[config.mk]
export PLATFORM = ihp-sg13g2
export DESIGN_NAME = timer_cmd_tx
export DESIGN_NICKNAME = d
export VERILOG_FILES = /design/src/rtl/timer_cmd_tx.sv
export SDC_FILE = /design/constraint.sdc
export NUM_CORES = 1
export LEC_CHECK = 0
export BUFFER_PORTS_ARGS = -buffer_cell sg13g2_buf_2
export CORE_MARGIN = 24
export CORE_UTILIZATION = 50
export CTS_BUF_LIST = sg13g2_buf_2
export CTS_CLUSTER_DIAMETER = 150
export DETAILED_ROUTE_END_ITERATION = 16
export HOLD_SLACK_MARGIN = 0.03
export PLACE_DENSITY_LB_ADDON = 0.08
export SETUP_SLACK_MARGIN = 0.2
export SLEW_MARGIN = 20
export SYNTH_ARGS = -nofsm -noshare
export SYNTH_HDL_FRONTEND = slang
export SYNTH_SLANG_ARGS = --single-unit
[constraint.sdc]
create_clock -name clk -period 1.3 [get_ports clk]
set_input_delay 0.195 -clock clk [delete_from_list [all_inputs] [get_ports clk]]
set_output_delay 0.195 -clock clk [all_outputs]
set_load 0.01 [all_outputs]
[src/rtl/timer_cmd_tx.sv]
// Transmit side of the serial timer command protocol: serializes PATTERN then a
// delay value MSB-first, then waits (with a watchdog) for timer_done and acks it.
module timer_cmd_tx #(
    parameter logic [3:0] PATTERN     = 4'b1101,
    parameter int         DELAY_W     = 4,
    parameter int         TIMEOUT_CYC = 20000
) (
    input  logic               clk,
    input  logic               reset,
    input  logic               cmd_valid,
    input  logic [DELAY_W-1:0] cmd_delay,
    output logic               cmd_ready,
    output logic               data,
    input  logic               timer_done,
    output logic               ack,
    output logic               busy,
    output logic               timeout_err,
    output logic [7:0]         frame_cnt
);

    localparam int FW    = 4 + DELAY_W;
    localparam int IDX_W = $clog2(FW + 1);
    localparam int WD_W  = (TIMEOUT_CYC > 1) ? $clog2(TIMEOUT_CYC) : 1;

    localparam logic [WD_W-1:0]  WD_LAST = WD_W'(TIMEOUT_CYC - 1);
    localparam logic [IDX_W-1:0] IDX_PRE = IDX_W'(4);
    localparam logic [IDX_W-1:0] IDX_END = IDX_W'(FW);

    typedef enum logic [2:0] {
        IDLE,
        PREAMBLE,
        PAYLOAD,
        WAIT_DONE,
        ACK
    } state_t;

    state_t            state;
    logic [FW-1:0]     shreg;
    logic [IDX_W-1:0]  bit_idx;
    logic [WD_W-1:0]   wd_cnt;

    // Both are pure decodes of the state register, so no input reaches them.
    assign cmd_ready = (state == IDLE);
    assign busy      = (state != IDLE);

    always_ff @(posedge clk or posedge reset) begin
        if (reset) begin
            state       <= IDLE;
            shreg       <= '0;
            bit_idx     <= '0;
            wd_cnt      <= '0;
            data        <= 1'b0;
            ack         <= 1'b0;
            timeout_err <= 1'b0;
            frame_cnt   <= '0;
        end else begin
            ack         <= 1'b0;
            timeout_err <= 1'b0;
            case (state)
                IDLE: begin
                    data <= 1'b0;
                    if (cmd_valid) begin
                        // First pattern bit goes out on the accept edge; the rest queue behind it.
                        data    <= PATTERN[3];
                        shreg   <= {PATTERN[2:0], cmd_delay, 1'b0};
                        bit_idx <= IDX_W'(1);
                        state   <= PREAMBLE;
                    end
                end
                PREAMBLE, PAYLOAD: begin
                    if (bit_idx == IDX_END) begin
                        data   <= 1'b0;
                        wd_cnt <= '0;
                        state  <= WAIT_DONE;
                    end else begin
                        data    <= shreg[FW-1];
                        shreg   <= {shreg[FW-2:0], 1'b0};
                        bit_idx <= bit_idx + 1'b1;
                        if (bit_idx == IDX_PRE) begin
                            state <= PAYLOAD;
                        end
                    end
                end
                WAIT_DONE: begin
                    data <= 1'b0;
                    // timer_done is checked first so it wins over an expiring watchdog.
                    if (timer_done) begin
                        ack       <= 1'b1;
                        frame_cnt <= frame_cnt + 8'd1;
                        state     <= ACK;
                    end else if (wd_cnt == WD_LAST) begin
                        timeout_err <= 1'b1;
                        state       <= IDLE;
                    end else begin
                        wd_cnt <= wd_cnt + 1'b1;
                    end
                end
                ACK: begin
                    data  <= 1'b0;
                    state <= IDLE;
                end
                default: begin
                    data  <= 1'b0;
                    state <= IDLE;
                end
            endcase
        end
    end

endmodule

==> results of run 1 <==
==> layer usage <==
metal   routed length [um]  share of wire, %
Metal5                   0                 0
Metal4                 451               6.7
Metal2                3700                55
Metal3                2590                38
==> flip-flops by register name, summed over array words and instances, names as in the netlist <==
register,flops
wd_cnt,15
bit_idx,4
frame_cnt,8
shreg,7
data,1
timeout_err,1
ack,1
state,3
==> worst paths after layout <==
kind | start | endpoint
max in group asynchronous | reset | wd_cnt[4]
min in group asynchronous | reset | frame_cnt[5]
hold / removal | cmd_delay[0] | shreg[1]
setup / recovery | wd_cnt[2] | wd_cnt[1]
hold reg to reg | frame_cnt[7] | frame_cnt[7]
setup reg to reg | wd_cnt[2] | wd_cnt[1]
==> logic make-up (layout without fill, tap and decap cells) <==
kind of cell | count (synthesis) | in the layout | share of synthesized area [%]
AOI/OAI and AO/OA | 32 | 32 | 8.57
xor gates and xnor gates | 18 | 18 | 7.35
buffers and inverters | 20 | 109 | 3.47
DFF | 40 | 40 | 55.2
muxes | 8 | 8 | 4.09
and+or+nand+nor | 81 | 81 | 21.3
==> cell type report <==
class                      instances  area (um^2)
clock buffer                      16          145
fill                             333         2230
inverter                          14         76.2
multi-input combinational        139         1530
sequential                        40         1990
timing repair buffer              79          695
==> stage by stage <==
step | utilization (%) | std cells | power (uW) | instance area [um^2]
4_1_cts | 63.5 | 268 | 4090 | 4230
3_3_place_gp | 58.4 | 232 | 3430 | 3900
2_1_floorplan | - | 199 | 3090 | 3580
6_report | 66.5 | 288 | 4220 | 4430
3_5_place_dp | 58.4 | 232 | 3480 | 3900
5_1_grt | 66.5 | 288 | 4460 | 4430
==> cell usage in the layout, fill, tap and decap left out, types with 3 or more instances in the layout <==
cell type,instances
dfrbpq_2,15
inv_1,14
nand4_1,6
nand2_2,3
a22oi_1,6
nor3_2,4
nor2_2,3
o21ai_1,16
or3_1,4
nor2b_1,3
xor2_1,11
a21oi_1,8
nor2_1,16
buf_2,49
buf_4,4
mux2_1,8
nand3_1,11
nand2b_1,4
dfrbpq_1,25
buf_1,40
xnor2_1,7
nor3_1,3
nand2_1,11
==> power breakdown <==
| group | switching [uW] | internal (uW) |
|---|---|---|
| clock | 276 | 238 |
| sequential | 153 | 2160 |
| combinational | 712 | 685 |
==> timing repair <==
item,in CTS,in global routing
resized for setup,11,20
endpoints found under the hold margin,0,0
setup buffers,20,20
cloned,0,0
hold buffers,0,0
endpoints found under the setup margin,28,32
pin swaps,9,18
==> worst register-to-register path, stage by stage, from the launching register on <==
cell and delay, ps:
dfrbpq_2 210, and4_1 180, nand4_1 130, o21ai_1 180, buf_2 160, buf_1 90
o21ai_1 70, nand2b_1 50
==> impl_metrics.yaml, run 1 <==
status:
  status: "finished, final reports clean"
timing:
  fin_crit_ps: 1190
  fin_ws_ps: 114
  clock.fmax_mhz: 843
  slew_violations: 0
  drv_fanout: 0
  rsz0062_at_grt: "true"
  timing.setup.tns_ps: 0
  worstMarginPinSlew_ps: 213
  setup_violations: 0
  fin_worst_skew_ps: 13.2
  slew_headroom_pct: 91.5
  hold_ws_ps: 110
  finalCritPeriodShare_pct: 91.2
  hold_viol: 0
clocking:
  clk_pin_slew_ps: 60
  root_buffer: "buf_2"
  cts_num_sinks: 40
  insertion_delay_ps: 260
  h-tree-depth: 3
  numCtsBuffers: 9
  ctsLongestPathBuffers: 2
  cts_tree: "built"
synthesis:
  ys.warnings.count: 1
  synthTopCellsByCount: "dfrbpq_1, nor2_1, o21ai_1"
  synth_top_area_share_pct: 55.2
  ys_top_cells_by_area: "dfrbpq_1, xor2_1, mux2_1"
  synth-seq-cells: 40
  synth_cell_type_count: 29
  syn_area_um2: 3550
  yosysSeqAreaShare_pct: 55.2
  synth.largest_area_cell: "dfrbpq_1"
  post-synth-top-count-cell: "dfrbpq_1"
  synth_ff_type: "dfrbpq_1"
  syn_nets: 207
  syn_inst: 199
  syn_area_per_cell_um2: 17.9
global_route:
  grt_max_degree: 9
  grt_pass1_vias: 1694
  metal2_usage_pct: 14.0
  grtUsageTotal_pct: 5.20
  antenna_found_initial: 0
  grt_pass1_wl_um: 10300
  busiest_layer: "Metal2"
  grtUsagemetal4_pct: 0.0787
  use_metal3_pct: 7.50
  grt_remaining_overflow: 0
placement:
  gp_congestion: 0.491
  dp.final_hpwl_um: 4480
  portBuffers: 20
  place_ws_ps: 82.7
worst_hold_path:
  whs_path_depth: 3
  hold_path_class: "in -> reg"
setup_path:
  worst-endpoint-arrival_ps: 1320
  critical_path_depth: 7
  crit_chain: "and4_1 > nand4_1 > o21ai_1 > buf_2 > buf_1 > o21ai_1 > nand2b_1"
  cpPeakStageDelay_ps: 210
  crit_fanout: 8
  critPathMostFrequentCell: "o21ai_1"
  critPathSlowestCell: "dfrbpq_2"
  criticalPathCategory: "reg -> reg"
  crit_path_start_kind: "flip-flop"
  required_ps: 1430
  crit_family: "simple AND/OR/NAND/NOR gates"
  ff2ff_path_depth: 7
  r2r_slack_ps: 110
  crit_path_end_kind: "flip-flop"
  worst-path-buf-inv: 2
die:
  die_y_um: 132
  start_util_pct: 53.3
  row_count: 21
  dieArea_um2: 17500
  die_x_um: 132
  nWellTaps: 0
  ios: 21
  fp.coreArea_um2: 6670
power_and_ir_drop:
  power_leakage_uw: 0.164
  peakVddDrop_v: 0.00678
  pwr_density_cell_nw_per_um2: 952
drt:
  viasPerCell: 6.02
  avgRoutedWirePerCell_um: 23.4
  ant_nets: 0
  via_count: 1735
  drc: 0
  routed_wl_um: 6740
  drt_iter0_drc: 175
  first_pass_iters: 4
finish:
  drive_above_1_share_pct: 29.5
  layout.nets: 291
  diodes: 0
  syn_to_final_growth_pct: 24.8
flow_run:
  maxCapViolations: 0
(Power assumes the default switching activity.)
==> run 2: changes to the inputs <==
- ABC_AREA: not set -> 1
==> run 2 against run 1 <==
Against the previous run: register-to-register slack got worse by 50 ps; wire length decreased by 5.6%; die area decreased by 2.7%; sequential share of layout area decreased by 0.70 points.
==> impl_metrics.yaml, run 2 <==
clocking:
  clk_pin_slew_ps: 70
  cts_num_sinks: 40
  ctsLongestPathBuffers: 2
  h-tree-depth: 3
  hold_buffers: 0
  cts_tree: "built"
  root_buffer: "buf_2"
  insertion_delay_ps: 250
  numCtsBuffers: 9
synthesis:
  synth-seq-cells: 40
  syn_nets: 217
  synth_ff_type: "dfrbpq_1"
  synth_cell_type_count: 26
  syn_inst: 209
  syn_area_um2: 3400
  synthTopCellsByCount: "dfrbpq_1, nand2_1, inv_1"
  syn_area_per_cell_um2: 16.3
  synth_top_area_share_pct: 57.6
  post-synth-top-count-cell: "dfrbpq_1"
  synth.largest_area_cell: "dfrbpq_1"
  yosysSeqAreaShare_pct: 57.6
  ys_top_cells_by_area: "dfrbpq_1, nand2_1, o21ai_1"
  ys.warnings.count: 1
status:
  status: "finished, final reports clean"
power_and_ir_drop:
  clkPwrFrac_pct: 12.3
  p_comb_share_pct: 32.0
  pwr-share-seq_pct: 55.7
  p_int_uw: 3030
  p_sw_uw: 1170
  peakVddDrop_v: 0.0155
  pwr_density_cell_nw_per_um2: 932
  power_leakage_uw: 0.153
  swShare_pct: 27.8
finish:
  fin_area_um2: 4510
  largest_register: "wd_cnt"
  fin_cells: 313
  layout.nets: 316
  final_cell_mix: "buf_1, buf_2, dfrbpq_1"
  multi_input_area_um2: 1420
  regArea_um2: 1990
  fillCellCount: 323
  diodes: 0
  syn_to_final_growth_pct: 32.4
  reg_top3: "wd_cnt x15, frame_cnt x8, shreg x7"
  layout_commonest_cell: "buf_1"
  largest_reg_flops: 15
  drive_above_1_share_pct: 40.6
placement:
  portBuffers: 20
  dp.final_hpwl_um: 4160
  place_area_um2: 3760
  gp_congestion: 0.489
  place_inst: 246
flow_run:
  maxCapViolations: 0
global_route:
  use_metal3_pct: 7.06
  grt_pass1_vias: 1603
  grt_remaining_overflow: 0
  grtUsagemetal4_pct: 0.187
  antenna_found_initial: 0
  metal2_usage_pct: 13.9
  grt_max_degree: 9
  grt_pass1_wl_um: 9730
  grtUsageTotal_pct: 5.08
  busiest_layer: "Metal2"
setup_path:
  criticalPathCategory: "reg -> reg"
  r2r_slack_ps: 60
  required_ps: 1430
  worst-endpoint-arrival_ps: 1370
  r2r-start: "bit_idx[3]"
  ff2ff_path_depth: 11
  crit_fanout: 6
  crit-reg2reg-capture: "wd_cnt[7]"
  crit_path_start_kind: "flip-flop"
  crit_path_end_kind: "flip-flop"
timing:
  fin_worst_skew_ps: 10.8
  slew_violations: 0
  clock.fmax_mhz: 806
  hold_viol: 0
  drv_fanout: 0
  slew_headroom_pct: 90.5
  setup_violations: 0
  fin_crit_ps: 1240
  rsz0062_at_grt: "true"
  worstMarginPinSlew_ps: 237
  finalCritPeriodShare_pct: 95.4
  timing.setup.tns_ps: 0
  hold_ws_ps: 94.2
drt:
  viasPerCell: 5.40
  via_count: 1689
  drc: 0
  first_pass_iters: 4
  routed_wl_um: 6360
  avgRoutedWirePerCell_um: 20.3
  drt_iter0_drc: 141
  ant_nets: 0
die:
  fp.coreArea_um2: 6520
  dieArea_um2: 17000
  ios: 21
  die_x_um: 131
  nWellTaps: 0
  die_y_um: 131
  row_count: 21
  start_util_pct: 52.2
worst_hold_path:
  whs_path_depth: 2
  hold-path-endpoint: "timeout_err"
  hold_path_class: "in -> reg"
  hold_start: "timer_done"
-- run 2: area by class of cell --
| cell class | count | area share [%] |
|---|---|---|
| clock buffer | 16 | 3.22 |
| inverter | 28 | 3.87 |
| multi-input combinational | 139 | 31.4 |
| sequential | 40 | 44.1 |
| timing repair buffer | 90 | 17.4 |
-- run 2: metal layers --
| metal | wire length [um] | share of wire [%] |
|---|---|---|
| Metal2 | 3690 | 58 |
| Metal3 | 2380 | 37 |
| Metal4 | 295 | 4.6 |
| Metal5 | 0 | 0 |
-- run 2: worst max-delay path, stage by stage, from the launching register on --
cell and delay, ps:
dfrbpq_2 210, inv_4 30, nor2_2 50, nand2_2 60
nor2b_2 100, nor2_2 70, nand4_1 110, buf_4 120
nor2_2 130, nand2_1 90, nand2_1 50, and3_1 110
-- run 2: stage by stage --
step / worst slack, ps / total power, uW / utilization, %
after detailed placement: -28.3 / 3370 / 57.7
after global routing: -19.1 / 4420 / 69.1
after floorplan: 76.2 / 3000 / -
after CTS: 116 / 4010 / 64.8
final: 60.0 / 4200 / 69.1
after global placement: 32.3 / 3320 / 57.7
-- run 2: cells by family after synthesis --
family	count (synthesis)	share of synthesized area (%)
and+or+nand+nor	100	25.4
AOI/OAI and AO/OA	31	8.47
xor gates and xnor gates	8	3.41
DFF	40	57.6
buffers and inverters	30	5.17
-- run 2: how the worst max path moves through the flow --
stage,start,cells after the start,endpoint
2_1_floorplan,bit_idx[3],10,wd_cnt[12]
3_3_place_gp,state[2],9,wd_cnt[7]
3_5_place_dp,bit_idx[0],9,wd_cnt[12]
4_1_cts,state[2],9,wd_cnt[8]
5_1_grt,bit_idx[3],10,wd_cnt[7]
6_report,bit_idx[3],11,wd_cnt[7]
-- run 2: repair_timing --
| action | 4_1_cts | 5_1_grt |
|---|---|---|
| pin swaps | 15 | 21 |
| endpoints found under the setup margin | 26 | 34 |
| gates resized for setup | 19 | 47 |
| setup buffers | 35 | 16 |
-- run 2: power by group through the flow --
stage,Sequential [uW],Combinational [uW],Clock (uW)
after global placement,2330,985,0
after floorplan,2330,668,0
after global routing,2360,1480,589
final,2340,1340,518
after CTS,2310,1160,538
after detailed placement,2350,1010,0
==> run 3: changes to the inputs <==
- CORE_MARGIN: 24 -> 30
==> run 3 against run 2 <==
Against the previous run: cell count shrank 2.6%; non-clock buffer count shrank 8; sequential share of layout area grew 1.5 points; worst setup slack lost 14 ps; first-iteration DRC count shrank 45%; total power shrank 3.9%; clock power grew 1%; critical path type unchanged.
==> impl_metrics.yaml, run 3 (same netlist as run 2, synthesis figures left out) <==
die:
  start_util_pct: 52.2
  die_y_um: 143
  fp.coreArea_um2: 6520
  ios: 21
  nWellTaps: 0
  die_x_um: 143
  row_count: 21
  dieArea_um2: 20300
clocking:
  cts_num_sinks: 40
  root_buffer: "buf_2"
  numCtsBuffers: 9
  ctsLongestPathBuffers: 2
  cts_tree: "built"
  insertion_delay_ps: 250
  clk_pin_slew_ps: 80
  h-tree-depth: 3
global_route:
  grt_pass1_wl_um: 9760
  grt_pass1_vias: 1628
  grt_max_degree: 9
  antenna_found_initial: 0
  grtUsageTotal_pct: 4.35
  grt_remaining_overflow: 0
status:
  status: "finished, final reports clean"
power_and_ir_drop:
  pwr-share-seq_pct: 57.4
  peakVddDrop_v: 0.0171
  p_comb_share_pct: 29.6
  swShare_pct: 27.2
  p_int_uw: 2930
  clkPwrFrac_pct: 13.0
  p_sw_uw: 1100
  power_leakage_uw: 0.158
  pwr_density_cell_nw_per_um2: 932
placement:
  dp.final_hpwl_um: 4290
  gp_congestion: 0.481
  place_area_um2: 3740
  place_inst: 243
  portBuffers: 20
timing:
  hold_ws_ps: 81.3
  hold_viol: 0
  worstMarginPinSlew_ps: 233
  fin_crit_ps: 1250
  clock.fmax_mhz: 797
  slew_headroom_pct: 90.7
  slew_violations: 0
  finalCritPeriodShare_pct: 96.5
  timing.setup.tns_ps: 0
  fin_worst_skew_ps: 17.3
  drv_fanout: 0
  rsz0062_at_grt: "true"
  setup_violations: 0
drt:
  routed_wl_um: 6360
  dr_wl_metal3_um: 2260
  first_pass_iters: 4
  via_count: 1663
  drc: 0
  viasPerCell: 5.45
  metal2_length_um: 3840
  top_layer: "Metal4"
  metal4RoutedLength_um: 261
  avgRoutedWirePerCell_um: 20.9
  drt_iter0_drc: 78
  ant_nets: 0
finish:
  reg_top3: "wd_cnt x15, frame_cnt x8, shreg x7"
  largest_reg_flops: 15
  largest_register: "wd_cnt"
  layout.nets: 308
  fin_cells: 305
  layout_commonest_cell: "buf_2"
  syn_to_final_growth_pct: 27.1
  diodes: 0
  fin_area_um2: 4330
  final_cell_mix: "buf_2, buf_1, dfrbpq_1"
  drive_above_1_share_pct: 34.4
setup_path:
  crit_chain: "nor2_2 > nand2_2 > nor2b_2 > nor2_2 > nand4_1 > buf_2 > buf_2 > buf_2 > nor3_2 > nor2_1 > nor3_1"
  critPathMostFrequentCell: "buf_2"
  critPathSlowestCell: "dfrbpq_2"
  ff2ff_path_depth: 11
  crit_path_end_kind: "flip-flop"
  worst-endpoint-arrival_ps: 1370
  required_ps: 1420
  criticalPathCategory: "reg -> reg"
  crit_fanout: 3
  cpPeakStageDelay_ps: 210
  crit_path_start_kind: "flip-flop"
flow_run:
  maxCapViolations: 0
worst_hold_path:
  whs_path_depth: 2
  hold_path_class: "in -> reg"
[run 3: cell count changes in the layout (fill, tap and decap cells not counted)]
cell	change
buf_1	-10
nor2_2	-7
a21oi_1	+1
nand2_1	+6
inv_1	+3
nor2_1	+7
buf_2	+7
inv_2	-3
buf_4	-2
nand2_2	-6
dfrbpq_2	-7
buf_8	-3
dfrbpq_1	+7
a21oi_2	-1
[run 3: path summary, 6_finish.rpt]
kind	start	to	slack, ps
max	bit_idx[0]	wd_cnt[11]	50
min	timer_done	timeout_err	80
max reg2reg	bit_idx[0]	wd_cnt[11]	50
min reg2reg	wd_cnt[3]	wd_cnt[3]	290
max in group asynchronous	reset	bit_idx[2]	680
min in group asynchronous	reset	frame_cnt[3]	230
[run 3: area by class of cell]
class	instances	area (um^2)
multi-input cells	139	1360
repair buffers	82	675
clock buffers	16	145
inverters	28	169
flip-flops and latches	40	1970
fillers	343	2190
[run 3: metrics by stage]
| stage | total power, uW | setup slack, ps | util (%) |
|---|---|---|---|
| 2_1_floorplan | 3000 | 76.2 | - |
| 3_3_place_gp | 3330 | 61.8 | 57.4 |
| 3_5_place_dp | 3380 | 17.4 | 57.4 |
| 4_1_cts | 4010 | 64.5 | 65.2 |
| 5_1_grt | 4240 | -63.0 | 66.4 |
| 6_report | 4030 | 46.0 | 66.4 |
[run 3: per-layer routing]
layer | vias up | track usage, %
Metal2 | 740 | 12.0
Metal4 | 0 | 0.499
Metal5 | - | 0
Metal1 | 883 | -
Metal3 | 40 | 5.74
[run 3: power groups by stage]
stage,logic [uW],registers (uW),clock network [uW]
finish,1200,2320,523
global route,1330,2330,579
CTS,1170,2310,534
detailed placement,1030,2350,0
global placement,1000,2330,0
floorplan,668,2330,0
[run 3: worst max-delay path, delay by kind of cell (launching register included)]
family / cells / cell delay [ps]
buffers and inverters: 3 / 290
AND/OR/NAND/NOR: 8 / 630
flip-flops: 1 / 210
[run 3: what timing repair did]
item                                    in CTS  in global routing
pin swaps                                   13                  9
gates cloned                                 0                  0
hold buffers                                 0                  0
resized for setup                           19                 17
endpoints found under the setup margin      26                 36
setup buffers                               42                  4
